### src/rtl/tt_um_monishvr_fifo_master.sv
// Traffic master for the 4-bit TinyTapeout FIFO: writes an incrementing pattern, reads it back,
// checks every word and reports busy plus a sticky error flag.
module tt_um_monishvr_fifo_master #(
    parameter int unsigned TIMEOUT = 15
) (
    input  logic       clk,
    input  logic       rst_n,
    input  logic       ena,
    input  logic [7:0] ui_in,
    output logic [7:0] uo_out,
    input  logic [7:0] uio_in,
    output logic [7:0] uio_out,
    output logic [7:0] uio_oe
);

    localparam logic [3:0] TimeoutCnt = 4'(TIMEOUT);

    typedef enum logic [2:0] {
        StIdle  = 3'd0,
        StWrChk = 3'd1,
        StWrStb = 3'd2,
        StWrGap = 3'd3,
        StRdChk = 3'd4,
        StRdStb = 3'd5,
        StRdCap = 3'd6
    } state_e;

    state_e     state_q, state_d;
    logic [3:0] wcnt_q, wcnt_d;
    logic [3:0] rcnt_q, rcnt_d;
    logic [3:0] remaining_q, remaining_d;
    logic [3:0] tcnt_q, tcnt_d;
    logic       err_q, err_d;
    logic [3:0] last_rdata_q, last_rdata_d;
    logic       start_wr_prev_q, start_rd_prev_q;

    logic       fifo_full, fifo_empty;
    logic [3:0] fifo_rdata;
    logic       start_wr, start_rd;
    logic       wr_edge, rd_edge;
    logic [3:0] len_words;
    logic [3:0] tcnt_inc;
    logic       unused;

    assign fifo_full  = ui_in[0];
    assign fifo_empty = ui_in[1];
    assign fifo_rdata = ui_in[5:2];
    assign start_wr   = uio_in[0];
    assign start_rd   = uio_in[1];
    assign wr_edge    = start_wr & ~start_wr_prev_q;
    assign rd_edge    = start_rd & ~start_rd_prev_q;
    assign tcnt_inc   = tcnt_q + 4'd1;
    assign unused     = ^{ena, ui_in[7:6], uio_in[7:4]};

    always_comb begin
        unique case (uio_in[3:2])
            2'b00:   len_words = 4'd1;
            2'b01:   len_words = 4'd2;
            2'b10:   len_words = 4'd4;
            default: len_words = 4'd8;
        endcase
    end

    always_comb begin
        state_d      = state_q;
        wcnt_d       = wcnt_q;
        rcnt_d       = rcnt_q;
        remaining_d  = remaining_q;
        tcnt_d       = 4'd0;
        err_d        = err_q;
        last_rdata_d = last_rdata_q;

        unique case (state_q)
            StIdle: begin
                // Write wins over a simultaneous read edge.
                if (wr_edge) begin
                    state_d     = StWrChk;
                    remaining_d = len_words;
                end else if (rd_edge) begin
                    state_d     = StRdChk;
                    remaining_d = len_words;
                end
            end
            StWrChk: begin
                if (!fifo_full) begin
                    state_d = StWrStb;
                end else if (tcnt_inc == TimeoutCnt) begin
                    err_d       = 1'b1;
                    remaining_d = 4'd0;
                    state_d     = StIdle;
                end else begin
                    tcnt_d = tcnt_inc;
                end
            end
            StWrStb: begin
                wcnt_d      = wcnt_q + 4'd1;
                remaining_d = remaining_q - 4'd1;
                state_d     = StWrGap;
            end
            StWrGap: begin
                state_d = (remaining_q == 4'd0) ? StIdle : StWrChk;
            end
            StRdChk: begin
                if (!fifo_empty) begin
                    state_d = StRdStb;
                end else if (tcnt_inc == TimeoutCnt) begin
                    err_d       = 1'b1;
                    remaining_d = 4'd0;
                    state_d     = StIdle;
                end else begin
                    tcnt_d = tcnt_inc;
                end
            end
            StRdStb: begin
                state_d = StRdCap;
            end
            StRdCap: begin
                last_rdata_d = fifo_rdata;
                if (fifo_rdata != rcnt_q) begin
                    err_d = 1'b1;
                end
                rcnt_d      = rcnt_q + 4'd1;
                remaining_d = remaining_q - 4'd1;
                state_d     = (remaining_q == 4'd1) ? StIdle : StRdChk;
            end
            default: begin
                state_d = StIdle;
            end
        endcase
    end

    always_ff @(posedge clk) begin
        if (!rst_n) begin
            state_q         <= StIdle;
            wcnt_q          <= 4'd0;
            rcnt_q          <= 4'd0;
            remaining_q     <= 4'd0;
            tcnt_q          <= 4'd0;
            err_q           <= 1'b0;
            last_rdata_q    <= 4'd0;
            start_wr_prev_q <= 1'b0;
            start_rd_prev_q <= 1'b0;
        end else begin
            state_q         <= state_d;
            wcnt_q          <= wcnt_d;
            rcnt_q          <= rcnt_d;
            remaining_q     <= remaining_d;
            tcnt_q          <= tcnt_d;
            err_q           <= err_d;
            last_rdata_q    <= last_rdata_d;
            start_wr_prev_q <= start_wr;
            start_rd_prev_q <= start_rd;
        end
    end

    // Outputs depend on registers only.
    assign uo_out  = {wcnt_q, (state_q == StRdStb), (state_q == StWrStb), err_q,
                      (state_q != StIdle)};
    assign uio_out = {last_rdata_q, 4'b0000};
    assign uio_oe  = 8'hF0;

endmodule
### config.mk
export PLATFORM = asap7
export DESIGN_NAME = tt_um_monishvr_fifo_master
export DESIGN_NICKNAME = d
export VERILOG_FILES = /design/src/rtl/tt_um_monishvr_fifo_master.sv
export SDC_FILE = /design/constraint.sdc
export NUM_CORES = 1
export LEC_CHECK = 0
export ABC_CLOCK_PERIOD_IN_PS = 670
export BUFFER_PORTS_ARGS = -buffer_cell BUFx2_ASAP7_75t_R
export CAP_MARGIN = 20
export CORE_MARGIN = 1
export CORE_UTILIZATION = 54
export CORNER = TC
export DETAILED_ROUTE_END_ITERATION = 6
export PLACE_DENSITY = 0.9
export SYNTH_ARGS = -nofsm -noshare
export SYNTH_HDL_FRONTEND = slang
export SYNTH_SLANG_ARGS = --single-unit
### constraint.sdc
# times in ps, capacitances in fF
create_clock -name clk -period 670 [get_ports clk]
set_input_delay 134 -clock clk [delete_from_list [all_inputs] [get_ports clk]]
set_output_delay 134 -clock clk [all_outputs]
set_load 10 [all_outputs]
# Word-level counts from Yosys, hierarchy flattened
# Cells that the tools add are included.
[classes]
addsub = 4
n_eq_ne = 15
n_mux = 24
bitwise = 4
reduce_logical = 9
[ops]
columns = ["op", "count"]
rows = [
  ["2-to-1 mux 4 bit", 8],
  ["case mux 3 bit (7 select lines)", 1],
  ["2-to-1 mux 3 bit", 6],
  ["case mux 4 bit (4 select lines)", 1],
  ["adder 4 x 1 -> 4 bit (second input constant)", 3],
  ["case mux 4 bit (3 select lines)", 1],
  ["equality test 3 bit (second input constant)", 3],
  ["case mux 4 bit (2 select lines)", 1],
  ["AND reduction 4 bit", 2],
  ["equality test 3 x 2 -> 1 bit (second input constant)", 2],
  ["!= test 2 bit (second input constant)", 3],
  ["nonzero test 3 bit", 2],
  ["2-to-1 mux 1 bit", 5],
  ["equality test 4 x 1 -> 1 bit (second input constant)", 1],
  ["equality test 4 bit (second input constant)", 1],
  ["logical NOT 4 bit", 1],
  ["!= test 4 bit", 1],
  ["nonzero test 4 bit", 1],
  ["subtractor 4 x 1 -> 4 bit (second input constant)", 1],
  ["equality test 3 x 1 -> 1 bit (second input constant)", 1],
  ["logical NOT 3 bit", 1],
  ["!= test 3 bit (second input constant)", 1],
  ["case mux 1 bit (3 select lines)", 1],
  ["AND 1 bit", 2],
  ["5 further kinds", 6],
]
[totals]
ff_bits = 26
input_bits = 19
output_inout_bits = 24
elab_cells = 65

# Logic depth before layout (Yosys ltp)
# Gate-level depths: netlist of run 1.
[depth]
ltp_word = 5
depth_mapped = 6
ltp_nobuf = 6

# Least setup slack after synthesis of run 1
# No wires, ideal clock.
[synth_path]
path_type = "flip-flop to output port"
startpoint = "register state_q[1]"
endpoint = "output uo_out[3]"
arrival_ps = 168.1
required_time_ps = 536.0
setup_slack_ps = 367.9
path_stages_with_launch = 3
path_buffers = 1
path_cell_list = "DFFHQNx1 > BUFx2 > AND3x1"
[synth_between]
elab_chain_cells = 1
[synth_rtl]
columns = ["element", "line", "source"]
rows = [
  ["start, declared", "28", "state_e state_q, state_d;"],
  ["start signal, assigned", "134", "state_q <= StIdle;"],
  ["start signal, assigned", "144", "state_q <= state_d;"],
  ["equality test 3 bit", "157", "assign uo_out = {wcnt_q, (state_q == StRdStb), (state_q == StWrStb), err_q,"],
  ["end, declared", "10", "output logic [7:0] uo_out,"],
]
# Every way passes these cells.

# Final worst setup path of run 1
[layout_path]
startpoint = "register state_q[1]"
endpoint = "output uo_out[2]"
[layout_between]
elab_chain_cells = 1
[layout_rtl]
columns = ["element", "line"]
rows = [
  ["equality test 3 x 2 -> 1 bit", "157"],
]
# Every way passes these cells.

==> impl_metrics.json, run 1 <==
{
  "ant_nets": 0,
  "grt-ovfl-total": 0,
  "maxSlewViolCount": 0,
  "synthSimpleGateAreaFrac_pct": 25.5,
  "max_slew_margin_pct": 62.8,
  "routedWlPerCell_um": 1.48,
  "area_growth_pct": 11.3,
  "ir_worst_vdd_mv": 1.75,
  "cts_inserted_buffers": 3,
  "ys_types": 27,
  "setup_violations": 0,
  "htree_num_levels": 1,
  "critical_path_buf_inv_count": 2,
  "p_sw_uw": 56.2,
  "ios": 43,
  "avgSynthCellArea_um2": 0.120,
  "post_layout_nonfiller_instances": 238,
  "register_area_um2": 7.58,
  "synthArstFlopShare_pct": 0,
  "crit_chain": "INVx1, AND3x1, BUFx2",
  "die_w_um": 8.24,
  "post_synth_fa_ha_maj_area_fraction_pct": 0,
  "drtPass1Iterations": 3,
  "drt_iter0_markers": 19,
  "p_leak_nw": 20.6,
  "first_global_vias": 1428,
  "synth_area_leader_cell": "DFFHQNx1",
  "cpLargestDelayFamily": "flip-flops",
  "ys.flop_type": "DFFHQNx1",
  "hold_class": "reg -> reg",
  "grt_first_pass_wirelength_um": 560,
  "synth_area_leaders": "DFFHQNx1 (36%), AND2x2 (6.3%), BUFx2 (5.9%)",
  "drc": 0,
  "holdBufCountCts": 0,
  "p_int_uw": 89.6,
  "cts_tree": "done",
  "min_period_over_period_pct": 60.0,
  "start_kind": "flip-flop",
  "portBuffers": 23,
  "fin_skew_ps": 6.25,
  "fillers": 203,
  "fmax_mhz": 2490,
  "worstPathRequired_ps": 536,
  "std_cell_rows": 22,
  "die_h_um": 8.24,
  "swShare_pct": 38.5,
  "cts_resized": 0,
  "hold_viol": 0,
  "synthCells": 175,
  "pwr-share-clk_pct": 13.4,
  "final.min_clock_period_ps": 402,
  "pwr-share-comb_pct": 44.9,
  "worstPathMaxFanout": 14,
  "tightestPinTransition_ps": 119,
  "drive_gt1_share_pct": 36.6,
  "fin_nets": 214,
  "cts_setup_buffers": 0,
  "vias": 1485,
  "clkTransAtPathRegs_ps": 42,
  "slowest_stage": "DFFHQNx1",
  "multiInputGateArea_um2": 10.8,
  "endpoint_kind": "primary output",
  "maxCapViolCount": 0,
  "die_area_um2": 67.8,
  "holdWs_ps": 70.0,
  "hpwl_um": 270,
  "synth_top_cell_area_share_pct": 36.1,
  "track_usage_pct": 6.48,
  "clock_latency_ps": 53,
  "finalWeightedCongestion": 0.512,
  "p_per_area_nw_per_um2": 6240,
  "routed_via_density": 6.24,
  "synth_compound_area_share_pct": 16.7,
  "initial_core_util_pct": 57.4,
  "seq_power_share_pct": 41.7,
  "clock_path_buffers": 2,
  "fin_tns_setup_ps": 0,
  "post-place-cells": 234,
  "core_area_um2": 36.6,
  "outcome": "finished clean",
  "synth_comb_area_leader": "simple AND/OR/NAND/NOR gates",
  "rsz0062_at_grt": "false",
  "diodes": 0,
  "crit_type": "reg -> out",
  "clock-sinks": 26,
  "cpPeakStageDelay_ps": 95,
  "yosys.area_share.xor_xnor_pct": 9.24,
  "ys_seq_area_share_pct": 36.1,
  "critPathArrivalTime_ps": 268,
  "yosysWarnings": 1,
  "totalWireLength_um": 352,
  "cts_root_buf": "BUFx2",
  "ys_ff_latch": 26,
  "layout_common_cells": "BUFx2 (26), DFFHQNx1 (26), INVx1 (23)",
  "synth_area_um2": 21.0,
  "grt_max_degree": 26
}
path summary, 6_finish.rpt:
check | start | cells past startpoint | endpoint | slack (ps)
setup / recovery | state_q[1] | 3 | uo_out[2] | 268
hold reg to reg | wcnt_q[2] | 2 | wcnt_q[2] | 70
setup reg to reg | state_q[0] | 5 | rcnt_q[3] | 360
hold / removal | wcnt_q[2] | 2 | wcnt_q[2] | 70
sequential cells by signal (all words and copies together), names as in the netlist:
register / cells
wcnt_q: 4
last_rdata_q: 4
err_q: 1
remaining_q: 4
rcnt_q: 4
start_wr_prev_q: 1
start_rd_prev_q: 1
tcnt_q: 4
state_q: 3
cell usage after synthesis, types with 2 or more instances:
library cell and n:
AND4x1 6, OA211x2 7, OA21x2 2, OR4x1 5
AO21x1 12, BUFx2 17, AO32x1 6, INVx1 23
AND2x2 15, DFFHQNx1 26, XNOR2x2 6, XOR2x2 5
OR2x2 3, OR3x1 5, OAI21x1 3, AND3x1 14
NAND2x1 9, INVx2 2
cell families (layout without fill, tap and decap cells):
family,after synthesis,in the layout
buffers and inverters,44,53
AND/OR/NAND/NOR,58,58
flip-flops,26,26
XOR/XNOR,12,12
AO/OA/AOI/OAI,33,33
other,2,12
layer usage:
| layer | share of wire, % | global-route usage (%) | vias to the layer above | wire length, µm |
|---|---|---|---|---|
| M7 | 0 | 0 | - | 0 |
| M4 | 11 | 3.19 | 22 | 37 |
| M3 | 49 | 13.5 | 81 | 172 |
| M2 | 36 | 12.6 | 781 | 126 |
| M5 | 4.5 | 2.45 | 0 | 16 |
| M6 | 0 | 0 | 0 | 0 |
| M1 | - | - | 601 | - |
through the flow:
| stage | setup WS [ps] | power (mW) | area [µm²] | util, % |
|---|---|---|---|---|
| 3_5_place_dp | 337 | 0.128 | 23.1 | 63.1 |
| 6_report | 268 | 0.146 | 23.4 | 63.9 |
| 4_1_cts | 270 | 0.146 | 23.4 | 63.9 |
| 5_1_grt | 259 | 0.150 | 23.4 | 63.9 |
| 3_3_place_gp | 337 | 0.128 | 23.1 | 63.1 |
| 2_1_floorplan | 368 | 0.122 | 21.4 | - |
tightest hold or removal path, stage by stage (launching register included):
cell and delay [ps]:
DFFHQNx1 64, NAND2x1 11, AND3x1 16
cell type report:
cell class	instances	share of cell area (%)
clock buffer	3	0.936
clock inverter	1	0.312
inverter	26	5.12
multi-input combinational	103	46.3
sequential	26	32.5
tap	44	5.49
tie	12	2.25
timing repair buffer	23	7.18
power groups by stage:
| stage | registers [mW] | logic, mW | clock network, mW |
|---|---|---|---|
| final | 0.0608 | 0.0655 | 0.0196 |
| after global routing | 0.0613 | 0.0682 | 0.0209 |
| after CTS | 0.0608 | 0.0655 | 0.0197 |
| after detailed placement | 0.0630 | 0.0651 | 0 |
| after global placement | 0.0629 | 0.0647 | 0 |
| after floorplan | 0.0604 | 0.0619 | 0 |
Power figures use the tool's default switching activity.
==> inputs of run 2 (changes only) <==
Settings changed: ABC_CLOCK_PERIOD_IN_PS 670 to 400, CORE_UTILIZATION 54 to 53, PLACE_DENSITY 0.9 to 0.89.
Clock period 670 ps to 400 ps, I/O delays scaled along.
==> run 2 against run 1 <==
Sequential power up 68%. Utilization fell by 3.5 points. Sequential cell count unchanged. Non-clock buffer count rose by 1. Setup slack worse by 210 ps. Combinational power is 66% higher. Critical path type unchanged. Critical endpoint unchanged.
==> impl_metrics.json, run 2 (synthesis results as in run 1) <==
{
  "routed_via_density": 5.97,
  "post-place-cells": 237,
  "grt_first_pass_wirelength_um": 544,
  "core_area_um2": 38.9,
  "p_per_area_nw_per_um2": 10400,
  "cts_resized": 0,
  "tightestPinTransition_ps": 97.4,
  "track_usage_pct": 6.04,
  "whs_path_depth": 2,
  "drc": 0,
  "gr-usage-m3_pct": 11.4,
  "std_cell_rows": 23,
  "die_h_um": 8.29,
  "holdPathEnd": "start_rd_prev_q",
  "fin_nets": 215,
  "ant_nets": 0,
  "max_slew_margin_pct": 69.6,
  "htree_num_levels": 1,
  "maxCapViolCount": 0,
  "drt_iter0_markers": 7,
  "outcome": "finished clean",
  "cts_setup_buffers": 0,
  "ir_worst_vdd_mv": 3.03,
  "cts_root_buf": "BUFx2",
  "hp-start": "uio_in[1]",
  "grt_util_m4_pct": 2.50,
  "drive_gt1_share_pct": 36.9,
  "final.min_clock_period_ps": 345,
  "use_m2_pct": 13.1,
  "hold_class": "in -> reg",
  "crit_type": "reg -> out",
  "first_global_vias": 1394,
  "rsz0062_at_grt": "false",
  "fin_ws_ps": 54.6,
  "pre_cts_ws_ps": 121,
  "drtPass1Iterations": 3,
  "post_layout_nonfiller_instances": 241,
  "fin_skew_ps": 4.94,
  "grt_max_degree": 26,
  "area_growth_pct": 11.9,
  "hold_viol": 0,
  "diodes": 0,
  "holdBufCountCts": 0,
  "clock_path_buffers": 2,
  "finalWeightedCongestion": 0.496,
  "die_w_um": 8.29,
  "layout_common_cells": "BUFx2 (26), DFFHQNx1 (26), INVx1 (23)",
  "fin_tns_setup_ps": 0,
  "holdWs_ps": 42.6,
  "hpwl_um": 251,
  "r2r_cells": 6,
  "maxSlewViolCount": 0,
  "vias": 1438,
  "start_kind": "flip-flop",
  "grt-ovfl-total": 0,
  "critPathArrivalTime_ps": 265,
  "clkTransAtPathRegs_ps": 46,
  "reg2reg_slack_ps": 117,
  "timing.rr.start": "state_q[1]",
  "routedWlPerCell_um": 1.35,
  "worstPathMaxFanout": 14,
  "min_period_over_period_pct": 86.4,
  "grt-busiest-layer": "M2",
  "clock_latency_ps": 51,
  "initial_core_util_pct": 54.0,
  "worstPathRequired_ps": 320,
  "cts_inserted_buffers": 3,
  "clock-sinks": 26,
  "totalWireLength_um": 325,
  "portBuffers": 23,
  "fmax_mhz": 2900,
  "die_area_um2": 68.8,
  "cts_tree": "done",
  "setup_violations": 0,
  "p_leak_nw": 20.8,
  "endpoint_kind": "primary output",
  "ios": 43,
  "reg2reg_to": "remaining_q[0]"
}
-- run 2: power by group --
part,leakage [nW],switching (mW),internal [mW],total [mW]
Combinational,14.8,0.0573,0.0518,0.109
Sequential,5.74,0.0122,0.0895,0.102
Clock,0.281,0.0236,0.00891,0.0325
-- run 2: final cells by class --
cell class	count	area (µm²)
tap	46	1.34
sequential	26	7.58
fill	204	15.4
multi-input combinational	103	10.8
inverter	26	1.20
timing repair buffer	24	1.76
tie	12	0.525
clock inverter	1	0.0729
clock buffer	3	0.219
-- run 2: metal layers --
layer	share of wire [%]	wire length, µm	up-vias
M1	-	-	603
M2	38	125	733
M3	44	142	84
M4	12	39	18
M5	5.2	17	0
M6	0	0	0
M7	0	0	-
-- run 2: worst max-delay path by stage --
| stage | start | end | slack, ps | cells past startpoint |
|---|---|---|---|---|
| 2_1_floorplan | state_q[0] | remaining_q[0] | 136 | 6 |
| 3_3_place_gp | state_q[1] | uo_out[2] | 121 | 3 |
| 3_5_place_dp | state_q[1] | uo_out[2] | 121 | 3 |
| 4_1_cts | state_q[1] | uo_out[2] | 56 | 3 |
| 5_1_grt | state_q[1] | uo_out[2] | 46 | 3 |
| 6_report | state_q[1] | uo_out[2] | 55 | 3 |
-- run 2: per-stage QoR --
step	utilization, %	cell area [µm²]	total power, mW
2_1_floorplan	-	21.4	0.205
3_3_place_gp	59.7	23.2	0.214
3_5_place_dp	59.7	23.2	0.214
4_1_cts	60.4	23.5	0.244
5_1_grt	60.4	23.5	0.251
6_report	60.4	23.5	0.243
-- run 2: worst max-delay path: stages, from the launching register on --
cell      delay, ps
DFFHQNx1         96
INVx1            37
AND3x1           38
BUFx2            41
==> inputs of run 3 (changes only) <==
==> constraint.sdc (replaced) <==
# times in ps, capacitances in fF
create_clock -name clk -period 400 [get_ports clk]
set_input_delay 80 -clock clk [delete_from_list [all_inputs] [get_ports clk]]
set_output_delay 80 -clock clk [all_outputs]
set_load 1 [all_outputs]
==> run 3 against run 2 <==
First-iteration DRC count grew to 3.6 times the previous value. Sequential share of layout area is the same. Count of clock-buffer cells in the layout is the same. Clock skew grew 0.43 ps. Largest power group is now sequential cells. Worst hold slack lost 0.18 ps. Maximum frequency grew 5.7%. Largest cell class unchanged. Global-route usage grew 0.22 points.
==> impl_metrics.json, run 3 (synthesis results as in run 1) <==
{
  "postLayoutCellArea_um2": 23.5,
  "grt-ovfl-total": 0,
  "rsz0062_at_grt": "false",
  "die_h_um": 8.29,
  "hold_viol": 0,
  "maxCapViolCount": 0,
  "outcome": "finished clean",
  "grt_first_pass_wirelength_um": 551,
  "cts_resized": 0,
  "die_w_um": 8.29,
  "endpoint_kind": "primary output",
  "ir_worst_vdd_mv": 3.26,
  "cpLargestDelayFamily": "flip-flops",
  "routed_via_density": 5.96,
  "track_usage_pct": 6.25,
  "critical_path_buf_inv_count": 2,
  "fin_nets": 215,
  "utilization_pct": 60.4,
  "crit_type": "reg -> out",
  "drc": 0,
  "final.min_clock_period_ps": 327,
  "first_global_vias": 1415,
  "cts_setup_buffers": 0,
  "core_area_um2": 38.9,
  "htree_num_levels": 1,
  "hpwl_um": 262,
  "min_period_over_period_pct": 81.7,
  "ios": 43,
  "p_leak_nw": 20.8,
  "cts_root_buf": "BUFx2",
  "ant_nets": 0,
  "slowest_stage": "DFFHQNx1",
  "tightestPinTransition_ps": 96.8,
  "fin_tns_setup_ps": 0,
  "max_slew_margin_pct": 69.7,
  "drive_gt1_share_pct": 36.9,
  "finalWeightedCongestion": 0.498,
  "critPathArrivalTime_ps": 247,
  "area_growth_pct": 11.9,
  "timing.rr.start": "state_q[1]",
  "reg2reg_to": "remaining_q[0]",
  "vias": 1437,
  "crit_chain": "INVx1, AND3x1, BUFx2",
  "clock_latency_ps": 51,
  "worstPathMaxFanout": 14,
  "cpPeakStageDelay_ps": 96,
  "r2r_cells": 6,
  "placed_area_um2": 23.2,
  "drtPass1Iterations": 4,
  "clock_path_buffers": 2,
  "clkTransAtPathRegs_ps": 43,
  "p_per_area_nw_per_um2": 9640,
  "maxSlewViolCount": 0,
  "grt_max_degree": 26,
  "fmax_mhz": 3060,
  "diodes": 0,
  "start_kind": "flip-flop",
  "totalWireLength_um": 336,
  "cts_inserted_buffers": 3,
  "drt_iter0_markers": 25,
  "reg2reg_slack_ps": 118,
  "worstPathRequired_ps": 320,
  "hp-start": "uio_in[1]",
  "setup_violations": 0,
  "layout_common_cells": "BUFx2 (26), DFFHQNx1 (26), INVx1 (23)",
  "whs_path_depth": 2,
  "die_area_um2": 68.8,
  "holdBufCountCts": 0,
  "hold_class": "in -> reg",
  "holdPathEnd": "start_rd_prev_q",
  "portBuffers": 23,
  "clock-sinks": 26,
  "cts_tree": "done",
  "initial_core_util_pct": 54.0,
  "std_cell_rows": 23,
  "fin_skew_ps": 5.37,
  "routedWlPerCell_um": 1.39
}
[run 3: cell counts in the layout (fill, tap and decap cells not counted)]
Identical to the previous run, type by type.
[run 3: worst max path at each step]
stage,start,end,slack [ps],cells past startpoint
6_report,state_q[1],uo_out[2],73,3
4_1_cts,state_q[1],uo_out[2],72,3
3_5_place_dp,state_q[1],remaining_q[0],120,6
2_1_floorplan,state_q[0],rcnt_q[3],143,5
3_3_place_gp,state_q[1],remaining_q[0],122,6
5_1_grt,state_q[1],uo_out[2],63,3
[run 3: stage by stage]
step	cells	power (mW)	worst slack, ps	hold slack (ps)
after global placement	237	0.196	122	68.9
final	241	0.226	73.3	42.4
after floorplan	185	0.187	143	66.9
after detailed placement	237	0.197	120	69.8
after CTS	241	0.228	72.3	41.6
after global routing	241	0.235	63.1	39.2
[run 3: final cells by class]
cell class                      instances  area [µm²]
Multi-Input combinational cell        103        10.8
Clock inverter                          1      0.0729
Clock buffer                            3       0.219
Fill cell                             237        15.4
Tie cell                               12       0.525
Inverter                               26        1.20
Tap cell                               46        1.34
Sequential cell                        26        7.58
Timing Repair Buffer                   24        1.76
[run 3: power by group]
part	total, mW	switching (mW)	internal [mW]
Clock	0.0327	0.0238	0.00890
Combinational	0.0922	0.0405	0.0516
Sequential	0.102	0.0121	0.0895
[run 3: routing by layer]
layer	up-vias	global-route usage (%)	wire, µm
M6	0	0	0
M1	603	-	-
M2	740	12.3	124
M4	21	2.56	36
M7	-	0	0
M3	73	12.8	155
M5	0	2.95	19
